$ cat src/rtl/dmem_lockstep_responder.sv
// Lockstep data-memory responder: grants twin-core requests only when they agree.
// Optional wait-timeout counter enabled by DMEM_LOCKSTEP_TIMEOUT_EN.
module dmem_lockstep_responder #(
    parameter logic [31:0] FLAG_ADDR   = 32'h0000_1000,
    parameter logic [31:0] RESULT_ADDR = 32'h0000_1004,
    parameter int unsigned TIMEOUT     = 16
) (
    input  logic        clk_i,
    input  logic        rst_ni,
    input  logic        a_req_i,
    input  logic        b_req_i,
    input  logic        a_we_i,
    input  logic        b_we_i,
    input  logic [31:0] a_addr_i,
    input  logic [31:0] b_addr_i,
    input  logic [31:0] a_wdata_i,
    input  logic [31:0] b_wdata_i,
    input  logic [3:0]  a_be_i,
    input  logic [3:0]  b_be_i,
    output logic        a_gnt_o,
    output logic        b_gnt_o,
    output logic        a_rvalid_o,
    output logic        b_rvalid_o,
    output logic [31:0] a_rdata_o,
    output logic [31:0] b_rdata_o,
    output logic        mem_req_o,
    output logic        mem_we_o,
    output logic [31:0] mem_addr_o,
    output logic [31:0] mem_wdata_o,
    output logic [3:0]  mem_be_o,
    input  logic [31:0] mem_rdata_i,
    output logic        mismatch_o,
    output logic        timeout_o,
    output logic        flag_o,
    output logic [31:0] result_o
);

    typedef enum logic [1:0] {IDLE, WAIT_A, WAIT_B, ERROR} state_e;

    state_e      state_q, state_d;
    logic        rvalid_q;
    logic        mismatch_q;
    logic        flag_q;
    logic [31:0] result_q;
    logic        both_req;
    logic        req_match;
    logic        grant;
    logic        mis_set;

    assign both_req  = a_req_i & b_req_i;
    assign req_match = (a_we_i == b_we_i) && (a_addr_i == b_addr_i) && (a_be_i == b_be_i)
                       && (!a_we_i || (a_wdata_i == b_wdata_i));
    assign grant     = rst_ni && (state_q != ERROR) && both_req && req_match;

`ifdef DMEM_LOCKSTEP_TIMEOUT_EN
    localparam int unsigned CW = (TIMEOUT < 2) ? 1 : $clog2(TIMEOUT + 1);

    logic [CW-1:0] cnt_q, cnt_d;
    logic          timeout_q;
    logic          to_set;
    logic          in_wait;

    assign in_wait = (state_q == WAIT_A) || (state_q == WAIT_B);
    // Counter only runs while the same core keeps waiting; any state change restarts it.
    assign cnt_d   = (in_wait && (state_d == state_q)) ? cnt_q + 1'b1 : '0;
`endif

    always_comb begin
        state_d = state_q;
        mis_set = 1'b0;
`ifdef DMEM_LOCKSTEP_TIMEOUT_EN
        to_set  = 1'b0;
`endif
        if (state_q != ERROR) begin
            if (both_req) begin
                state_d = req_match ? IDLE : ERROR;
                mis_set = !req_match;
            end else if (a_req_i || b_req_i) begin
`ifdef DMEM_LOCKSTEP_TIMEOUT_EN
                // A twin arriving at the limit is handled above, so it wins over the timeout.
                if (in_wait && (cnt_q == CW'(TIMEOUT - 1))) begin
                    state_d = ERROR;
                    to_set  = 1'b1;
                end else
`endif
                state_d = a_req_i ? WAIT_A : WAIT_B;
            end else begin
                state_d = IDLE;
            end
        end
    end

    always_ff @(posedge clk_i) begin
        if (!rst_ni) begin
            state_q    <= IDLE;
            rvalid_q   <= 1'b0;
            mismatch_q <= 1'b0;
            flag_q     <= 1'b0;
            result_q   <= '0;
        end else begin
            state_q  <= state_d;
            rvalid_q <= grant;
            if (mis_set) begin
                mismatch_q <= 1'b1;
            end
            if (grant && a_we_i && (a_addr_i == FLAG_ADDR)) begin
                flag_q <= 1'b1;
            end
            if (grant && a_we_i && (a_addr_i == RESULT_ADDR)) begin
                result_q <= a_wdata_i;
            end
        end
    end

`ifdef DMEM_LOCKSTEP_TIMEOUT_EN
    always_ff @(posedge clk_i) begin
        if (!rst_ni) begin
            cnt_q     <= '0;
            timeout_q <= 1'b0;
        end else begin
            cnt_q <= cnt_d;
            if (to_set) begin
                timeout_q <= 1'b1;
            end
        end
    end

    assign timeout_o = timeout_q;
`else
    assign timeout_o = 1'b0;
`endif

    assign a_gnt_o     = grant;
    assign b_gnt_o     = grant;
    assign mem_req_o   = grant;
    assign mem_we_o    = rst_ni & a_we_i;
    assign mem_addr_o  = rst_ni ? a_addr_i  : '0;
    assign mem_wdata_o = rst_ni ? a_wdata_i : '0;
    assign mem_be_o    = rst_ni ? a_be_i    : '0;

    assign a_rvalid_o  = rvalid_q;
    assign b_rvalid_o  = rvalid_q;
    assign a_rdata_o   = rvalid_q ? mem_rdata_i : '0;
    assign b_rdata_o   = rvalid_q ? mem_rdata_i : '0;

    assign mismatch_o  = mismatch_q;
    assign flag_o      = flag_q;
    assign result_o    = result_q;

endmodule

$ cat config.mk
export PLATFORM = ihp-sg13g2
export DESIGN_NAME = dmem_lockstep_responder
export DESIGN_NICKNAME = d
export VERILOG_FILES = /design/src/rtl/dmem_lockstep_responder.sv
export SDC_FILE = /design/constraint.sdc
export NUM_CORES = 1
export LEC_CHECK = 0
export BUFFER_PORTS_ARGS = -buffer_cell sg13g2_buf_2
export CORE_MARGIN = 22
export CORE_UTILIZATION = 38
export CTS_BUF_LIST = sg13g2_buf_8
export DETAILED_ROUTE_END_ITERATION = 16
export GPL_TIMING_DRIVEN = 0
export PLACE_DENSITY = 0.8
export SYNTH_ARGS = -nofsm -noshare
export SYNTH_HDL_FRONTEND = slang
export SYNTH_SLANG_ARGS = --single-unit
$ cat constraint.sdc
create_clock -name clk_i -period 1.95 [get_ports clk_i]
set_input_delay 0.39 -clock clk_i [delete_from_list [all_inputs] [get_ports clk_i]]
set_output_delay 0.39 -clock clk_i [all_outputs]
set_load 0.02 [all_outputs]
==> impl_metrics.tcl, run 1 <==
set metrics [dict create \
    setup_viol 3 \
    slew_headroom_pct 87.4 \
    die_y_um 166 \
    cp_slowest_cell "nand4_1" \
    viasPerCell 4.95 \
    crit_type "input port to output port" \
    ys_ff_latch 37 \
    cts-root-buf "buf_8" \
    worst_slack_ns -0.163 \
    critPathLaunchType "input port" \
    synth.area.top_cells "dfrbpq_1 (32%), and2_1 (21%), xor2_1 (13%)" \
    ir_drop_v 0.00457 \
    final_hold_viol_count 0 \
    critPathMaxFanout 3 \
    worstPathRequired_ns 1.56 \
    first_global_vias 4175 \
    clock_latency_ns 0.17 \
    drive_gt1_share_pct 47.1 \
    pre_cts_ws_ns -0.324 \
    yosys_warnings 1 \
    initial_core_util_pct 38.5 \
    crit_chain "buf_2, xor2_1, nor4_2, nand4_1, o21ai_1, and3_2, nor2b_2, buf_2, buf_8" \
    fp.dieArea_mm2 0.0276 \
    grt_util_all_layers_pct 11.5 \
    clockBufferDepth 2 \
    cts_tree "done" \
    period_share_pct 108 \
    grt-ovfl-total 0 \
    placed_cell_area_mm2 0.00919 \
    ant_nets 0 \
    hold_buffers 0 \
    highest_layer "Metal4" \
    route.metal4.wl_um 653 \
    area_delta_synth_final_pct 71.1 \
    cts_buffers 9 \
    place_congestion 0.666 \
    multi_input_area_mm2 0.00341 \
    cp-end-kind "output port" \
    drt_iter0_drc 209 \
    period_needed_ns 2.11 \
    yosysTopAreaCell "dfrbpq_1" \
    holdCritPathClass "flip-flop to flip-flop" \
    syn_inst 391 \
    fmax_mhz 473 \
    fp.coreArea_mm2 0.0147 \
    max_stage_delay_ns 0.24 \
    wl_metal3_um 11200 \
    antenna_found_initial 0 \
    die_x_um 166 \
    synth_ff_type "dfrbpq_1" \
    seq_area_frac_synth_pct 31.9 \
    status "finished, violations left" \
    synth_commonest_cells "and2_1 (133), buf_1 (54), xor2_1 (50)" \
    yosysMostFrequentCell "and2_1" \
    cp_common_cell "buf_2" \
    yosysTopAreaCellShare_pct 31.9 \
    first_pass_iters 4 \
    routed_wl_um 24900 \
    rsz0062_at_grt "yes" \
    cp_num_buf_inv 3 \
    wl_per_cell_um 31.0 \
    ioPinCount 347 \
    cp_top_family "simple AND/OR/NAND/NOR gates" \
    wl_metal2_um 13100 \
    synth_cell_types 23 \
    drv_fanout 0 \
    violations "negative setup slack" \
    clk_pin_slew_ns 0.03 \
    regArea_mm2 0.00181 \
    slew_violations 0 \
    n_tap_cell 0 \
    fillCellCount 767 \
    row_count 32 \
    arrival_ns 1.72 \
    hpwl_um 22000 \
    maxCapViolCount 0 \
    antenna_cells 0 \
    p_per_area_mw_per_mm2 210 \
    htreeDepth 3 \
    port_buffers 344 \
    fin_skew_ns 0.00332 \
    cts.sinks 37 \
    design_area_mm2 0.00972 \
    remaining_drc_errors 0 \
    syn_area_per_cell_um2 14.5 \
    via_count 3982 \
    grt_max_degree 9 \
    grt_pass1_wl_um 34400 \
    fin_nets 977 \
    syn_area_mm2 0.00568 \
    tightest_slew_ns 0.315 \
    p_leak_uw 0.395 \
]
[layer usage]
metal	global-route usage, %	vias to the layer above
Metal5	0	-
Metal4	0.471	0
Metal3	18.2	80
Metal2	28.4	1853
Metal1	-	2049
[path summary, 6_finish.rpt]
check / slack [ns] / depth (start not counted) / to / start
max: -0.16 / 9 / mem_req_o / a_wdata_i[8]
min: 0.29 / 2 / flag_o / flag_o
max reg2reg: 0.58 / 9 / result_o[9] / state_q[0]
min reg2reg: 0.29 / 2 / flag_o / flag_o
[kinds of logic after synthesis]
kind of cell | share of synthesized area, %
and+or+nand+nor | 30.0
xor gates and xnor gates | 17.6
buffers and inverters | 8.88
DFF | 31.9
muxes | 10.2
AOI/OAI and AO/OA | 1.12
other | 0.256
[flip-flops by register name, summed over array words and instances, names as in the netlist]
| register | count |
|---|---|
| a_rvalid_o | 1 |
| flag_o | 1 |
| mismatch_o | 1 |
| result_o | 32 |
| state_q | 2 |
[where the power goes]
part / total [µW] / switching (µW) / internal [µW]
registers: 1030 / 1.14 / 1030
clock network: 560 / 217 / 343
logic: 448 / 226 / 222
total: 2040 / 444 / 1600
[per-stage QoR]
step	total power (µW)	util, %	setup TNS, ns	cells	hold slack (ns)
final	2040	65.9	-0.469	804	0.294
after global routing	2110	65.9	-0.654	804	0.305
after CTS	2040	65.1	-0.174	802	0.297
after detailed placement	1460	62.3	-10.07	788	0.288
after global placement	1440	61.5	-1.34	771	0.276
after floorplan	1220	-	0	427	0.323
[area by class of cell]
class,instances,area share [%]
multi-input combinational,289,35.1
clock buffer,9,2.18
sequential,37,18.6
clock inverter,3,0.168
inverter,5,0.280
buffer,57,4.91
timing repair buffer,366,35.9
tie,38,2.84
[repair_timing]
action | CTS | global route
resized for setup | 21 | 14
setup endpoints to repair | 53 | 51
setup buffers | 3 | 2
pin swaps | 7 | 5
[placed cells by master, fill, tap and decap left out]
master	netlist	final
o21ai_1	4	4
buf_8	3	18
nand3_1	1	1
nor3_1	2	2
and2_1	133	133
dfrbpq_1	37	37
nor2b_1	2	1
mux2_1	32	32
tielo	1	1
xor2_1	50	50
and3_2	0	1
nor2_1	5	5
or4_1	1	1
xnor2_1	19	19
nand2_1	4	4
a21oi_1	3	3
inv_1	5	8
buf_16	0	2
buf_2	0	344
buf_4	1	7
nor2b_2	0	1
nand4_1	12	12
tiehi	1	37
nor4_2	1	6
buf_1	54	61
nor4_1	19	14
[tightest hold or removal path, stage by stage (launching register included)]
cell      delay [ns]
dfrbpq_1        0.17
inv_1           0.03
a21oi_1         0.05
No activity file was read; power rests on OpenSTA's default activity.
==> inputs of run 2 (changes only) <==
--- a/config.mk
+++ b/config.mk
@@ -9,9 +9,11 @@
 export CORE_MARGIN = 22
 export CORE_UTILIZATION = 38
 export CTS_BUF_LIST = sg13g2_buf_8
+export CTS_CLUSTER_DIAMETER = 60
 export DETAILED_ROUTE_END_ITERATION = 16
 export GPL_TIMING_DRIVEN = 0
 export PLACE_DENSITY = 0.8
+export REMOVE_ABC_BUFFERS = 1
 export SYNTH_ARGS = -nofsm -noshare
 export SYNTH_HDL_FRONTEND = slang
 export SYNTH_SLANG_ARGS = --single-unit
==> run 2 against run 1 <==
The run still ends with negative setup slack unresolved; via count is 2.8% lower; die area unchanged; setup slack better by 0.050 ns; design area down 1.9%; power decreased by 0.56%; maximum frequency increased by 2.4%; clock-buffer cell count unchanged; final cell count down 4.4%; first-iteration DRC count is 1.9% lower; critical path type unchanged.
==> impl_metrics.tcl, run 2 (synthesis results as in run 1) <==
set metrics [dict create \
    violations "negative setup slack" \
    fp.dieArea_mm2 0.0276 \
    area_delta_synth_final_pct 67.8 \
    crit_type "input port to output port" \
    fin_nets 942 \
    hold_buffers 0 \
    fin_skew_ns 0.00242 \
    drv_fanout 0 \
    first_pass_iters 4 \
    fin_util_pct 64.7 \
    cts.sinks 37 \
    slew_violations 0 \
    htreeDepth 3 \
    cp-end-kind "output port" \
    drive_gt1_share_pct 48.6 \
    p_leak_uw 0.401 \
    hpwl_um 21400 \
    cts_buffers 9 \
    drt_iter0_drc 205 \
    remaining_drc_errors 0 \
    period_needed_ns 2.06 \
    tightest_slew_ns 0.331 \
    routed_wl_um 24100 \
    highest_layer "Metal4" \
    first_global_vias 3995 \
    rsz0062_at_grt "yes" \
    route.metal4.wl_um 638 \
    ir_drop_v 0.00407 \
    worstPathRequired_ns 1.56 \
    grt_pass1_wl_um 33600 \
    n_tap_cell 0 \
    place_congestion 0.679 \
    antenna_found_initial 0 \
    initial_core_util_pct 38.5 \
    final_hold_viol_count 0 \
    wl_metal3_um 10200 \
    p_per_area_mw_per_mm2 213 \
    place_inst 741 \
    critPathMaxFanout 3 \
    antenna_cells 0 \
    grt_util_all_layers_pct 11.2 \
    fmax_mhz 485 \
    die_x_um 166 \
    grt-ovfl-total 0 \
    status "finished, violations left" \
    holdCritPathClass "flip-flop to flip-flop" \
    clk_pin_slew_ns 0.02 \
    clock_latency_ns 0.17 \
    wl_metal2_um 13200 \
    arrival_ns 1.67 \
    die_y_um 166 \
    fp.coreArea_mm2 0.0147 \
    worst_slack_ns -0.113 \
    grt_max_degree 9 \
    cts_tree "done" \
    port_buffers 345 \
    layout_commonest_cell "buf_2" \
    ioPinCount 347 \
    ant_nets 0 \
    wl_per_cell_um 31.3 \
    largest_reg_flops 32 \
    slew_headroom_pct 86.8 \
    power_uw 2030 \
    via_count 3870 \
    period_share_pct 106 \
    clockBufferDepth 2 \
    maxCapViolCount 0 \
    critPathLaunchType "input port" \
    cts-root-buf "buf_8" \
    fin_cells 769 \
    final_cell_mix "buf_2 (336), and2_1 (133), xor2_1 (50), dfrbpq_1 (37), tiehi (37)" \
    setup_viol 3 \
    viasPerCell 5.03 \
    row_count 32 \
]
run 2: cell count changes in the layout (fill, tap and decap cells not counted):
cell    delta
buf_4      -5
nor4_1     -2
nor4_2     +2
buf_1     -28
buf_2      -8
buf_8      +6
run 2: report_power, final:
group	total, µW	switching, µW	internal (µW)
Combinational	448	221	227
Sequential	1030	1.09	1030
Clock	549	205	343
run 2: repair_timing:
| action | 4_1_cts | 5_1_grt |
|---|---|---|
| hold endpoints to repair | 0 | 0 |
| setup buffers | 16 | 7 |
| setup endpoints to repair | 19 | 20 |
| pin swaps | 10 | 4 |
| gates resized for setup | 19 | 22 |
run 2: worst paths after layout:
kind | slack (ns) | end | cells past startpoint | from
worst min register to register | 0.29 | mismatch_o | 2 | mismatch_o
worst min-delay path | 0.29 | mismatch_o | 2 | mismatch_o
worst max register to register | 0.47 | result_o[4] | 9 | state_q[0]
worst max-delay path | -0.11 | b_gnt_o | 8 | a_addr_i[6]
run 2: layout make-up:
cell class,instances,area [µm²]
Sequential cell,37,1810
Inverter,5,27.2
Multi-Input combinational cell,289,3430
Timing Repair Buffer,388,3760
Clock buffer,9,212
Fill cell,799,5210
Clock inverter,3,16.3
Tie cell,38,276
run 2: per-layer routing:
metal | vias to the layer above | global-route usage, %
Metal3 | 100 | 17.1
Metal1 | 1981 | -
Metal4 | 0 | 0.211
Metal2 | 1789 | 28.7
Metal5 | - | 0
run 2: through the flow:
step / hold WS [ns] / instance area (µm²) / setup TNS, ns / setup slack [ns]
detailed placement: 0.283 / 8790 / -8.34 / -0.394
CTS: 0.290 / 9340 / -0.214 / -0.0645
floorplan: 0.318 / 5460 / -26.82 / -0.837
finish: 0.287 / 9530 / -0.313 / -0.113
global route: 0.310 / 9530 / -0.623 / -0.205
global placement: 0.276 / 8590 / -69.95 / -2.17
run 2: critical path, cell delays in order:
cell and delay [ns]:
buf_2 0.08, xor2_1 0.13, nor4_1 0.21, nand4_1 0.17, nor4_2 0.20, and3_2 0.19
nor2b_2 0.15, buf_2 0.15
==> inputs of run 3 (changes only) <==
==> constraint.sdc (replaced) <==
create_clock -name clk_i -period 2.33 [get_ports clk_i]
set_input_delay 0.466 -clock clk_i [delete_from_list [all_inputs] [get_ports clk_i]]
set_output_delay 0.466 -clock clk_i [all_outputs]
set_load 0.02 [all_outputs]
==> run 3 against run 2 <==
The flow now finishes without violations; routed wire length is 2.9% lower; critical endpoint is now a_gnt_o; flip-flop and latch count stayed put; critical path type unchanged; largest power group unchanged; clock-buffer cell count unchanged; design area fell by 4.9%.
==> impl_metrics.tcl, run 3 (synthesis results as in run 1) <==
set metrics [dict create \
    status "completed" \
    critPathLaunchType "input port" \
    ant_nets 0 \
    routed_wl_um 23400 \
    multi_input_area_mm2 0.00339 \
    cp-end-kind "output port" \
    drt_iter0_drc 202 \
    slew_headroom_pct 86.8 \
    wl_per_cell_um 30.9 \
    port_buffers 345 \
    grt_pass1_wl_um 32700 \
    n_tap_cell 0 \
    critPathMaxFanout 5 \
    final_hold_viol_count 0 \
    hp-start "mismatch_o" \
    regArea_mm2 0.00181 \
    fin_skew_ns 0.00245 \
    remaining_drc_errors 0 \
    viasPerCell 4.97 \
    crit_type "input port to output port" \
    first_global_vias 3908 \
    fillCellCount 835 \
    setup_tns_ns 0 \
    antenna_cells 0 \
    row_count 32 \
    grt_max_degree 9 \
    hold_buffers 0 \
    layout_commonest_cell "buf_2" \
    clockBufferDepth 2 \
    die_y_um 166 \
    ir_drop_v 0.00209 \
    power.internal_uw 1320 \
    clkPwrFrac_pct 27.4 \
    power_frac_seq_pct 51.7 \
    p_sw_share_pct 20.9 \
    period_needed_ns 2.22 \
    fin_nets 928 \
    die_x_um 166 \
    worstHoldPathCells 2 \
    worstPathRequired_ns 1.86 \
    initial_core_util_pct 38.5 \
    setup_viol 0 \
    antenna_found_initial 0 \
    cts_buffers 9 \
    power.switching_uw 351 \
    tightest_slew_ns 0.331 \
    fp.dieArea_mm2 0.0276 \
    p_per_area_mw_per_mm2 184 \
    place_congestion 0.679 \
    clock_latency_ns 0.17 \
    grt_util_all_layers_pct 10.9 \
    holdCritPathClass "flip-flop to flip-flop" \
    htreeDepth 3 \
    power_frac_comb_pct 21.0 \
    hold_path_end "mismatch_o" \
    clk_pin_slew_ns 0.02 \
    cts-root-buf "buf_8" \
    r2r_slack_ns 0.60 \
    drive_gt1_share_pct 47.8 \
    drv_fanout 0 \
    cts.sinks 37 \
    ioPinCount 347 \
    grt-ovfl-total 0 \
    area_delta_synth_final_pct 59.7 \
    rr_startpoint "state_q[0]" \
    slew_violations 0 \
    period_share_pct 95.1 \
    p_leak_uw 0.418 \
    rsz0062_at_grt "no" \
    cts_tree "done" \
    arrival_ns 1.75 \
    via_count 3749 \
    power_uw 1670 \
    fp.coreArea_mm2 0.0147 \
    largest_reg_flops 32 \
    rr_worst_depth 7 \
    maxCapViolCount 0 \
    fmax_mhz 451 \
    final_cell_mix "buf_2 (346), and2_1 (133), xor2_1 (50), dfrbpq_1 (37), tiehi (37)" \
    first_pass_iters 4 \
    hpwl_um 21400 \
    rr_endpoint "result_o[29]" \
]
run 3: cell types whose count changed in the layout (fill, tap and decap cells not counted), sizes merged:
cell,before,now
buf,397,383
run 3: worst max-delay path, cell delays in order:
cell and delay, ns:
buf_2 0.07, xor2_1 0.11, nor4_1 0.23, nand4_1 0.23
o21ai_1 0.16, and3_2 0.20, nor2b_2 0.14, buf_2 0.15
run 3: through the flow:
stage	hold WS, ns	cells	instance area, µm²	utilization [%]	setup slack [ns]
floorplan	0.318	369	5460	-	-0.533
global placement	0.276	714	8590	58.3	-1.86
detailed placement	0.283	741	8790	59.6	-0.0896
CTS	0.290	754	9040	61.3	0.0286
global route	0.310	755	9070	61.5	0.00883
finish	0.289	755	9070	61.5	0.114
run 3: power groups by stage:
stage	registers [µW]	clock network [µW]	logic [µW]
floorplan	873	0	136
global placement	872	0	327
detailed placement	872	0	343
CTS	864	470	346
global route	864	492	376
finish	865	458	351
run 3: timing repair:
action,in CTS,in global routing
endpoints found under the hold margin,0,0
setup buffers,1,1
pin swaps,3,3
endpoints found under the setup margin,3,19
resized for setup,1,5
run 3: metal layers:
layer | vias up | global-route usage (%) | routed length, µm | part of all wire, %
Metal2 | 1720 | 27.5 | 12700 | 54
Metal3 | 76 | 17.0 | 10200 | 44
Metal4 | 0 | 0.211 | 457 | 2.0
Metal5 | - | 0 | 0 | 0
Metal1 | 1953 | - | - | -
run 3: worst max path at each step:
| stage | start | to | slack [ns] | cells past startpoint |
|---|---|---|---|---|
| finish | a_wdata_i[3] | a_gnt_o | 0.11 | 8 |
| global route | a_wdata_i[16] | result_o[29] | 0.009 | 10 |
| CTS | a_wdata_i[16] | a_gnt_o | 0.03 | 8 |
| detailed placement | a_wdata_i[25] | result_o[18] | -0.09 | 9 |
| global placement | rst_ni | result_o[12] | -1.86 | 5 |
| floorplan | a_addr_i[24] | result_o[0] | -0.53 | 6 |
run 3: final cells by class:
cell class,instances,area share (%)
multi-input cells,289,37.3
repair buffers,374,36.8
inverters,5,0.300
flip-flops and latches,37,20.0
clock inverters,3,0.180
clock buffers,9,2.34
tie cells,38,3.04
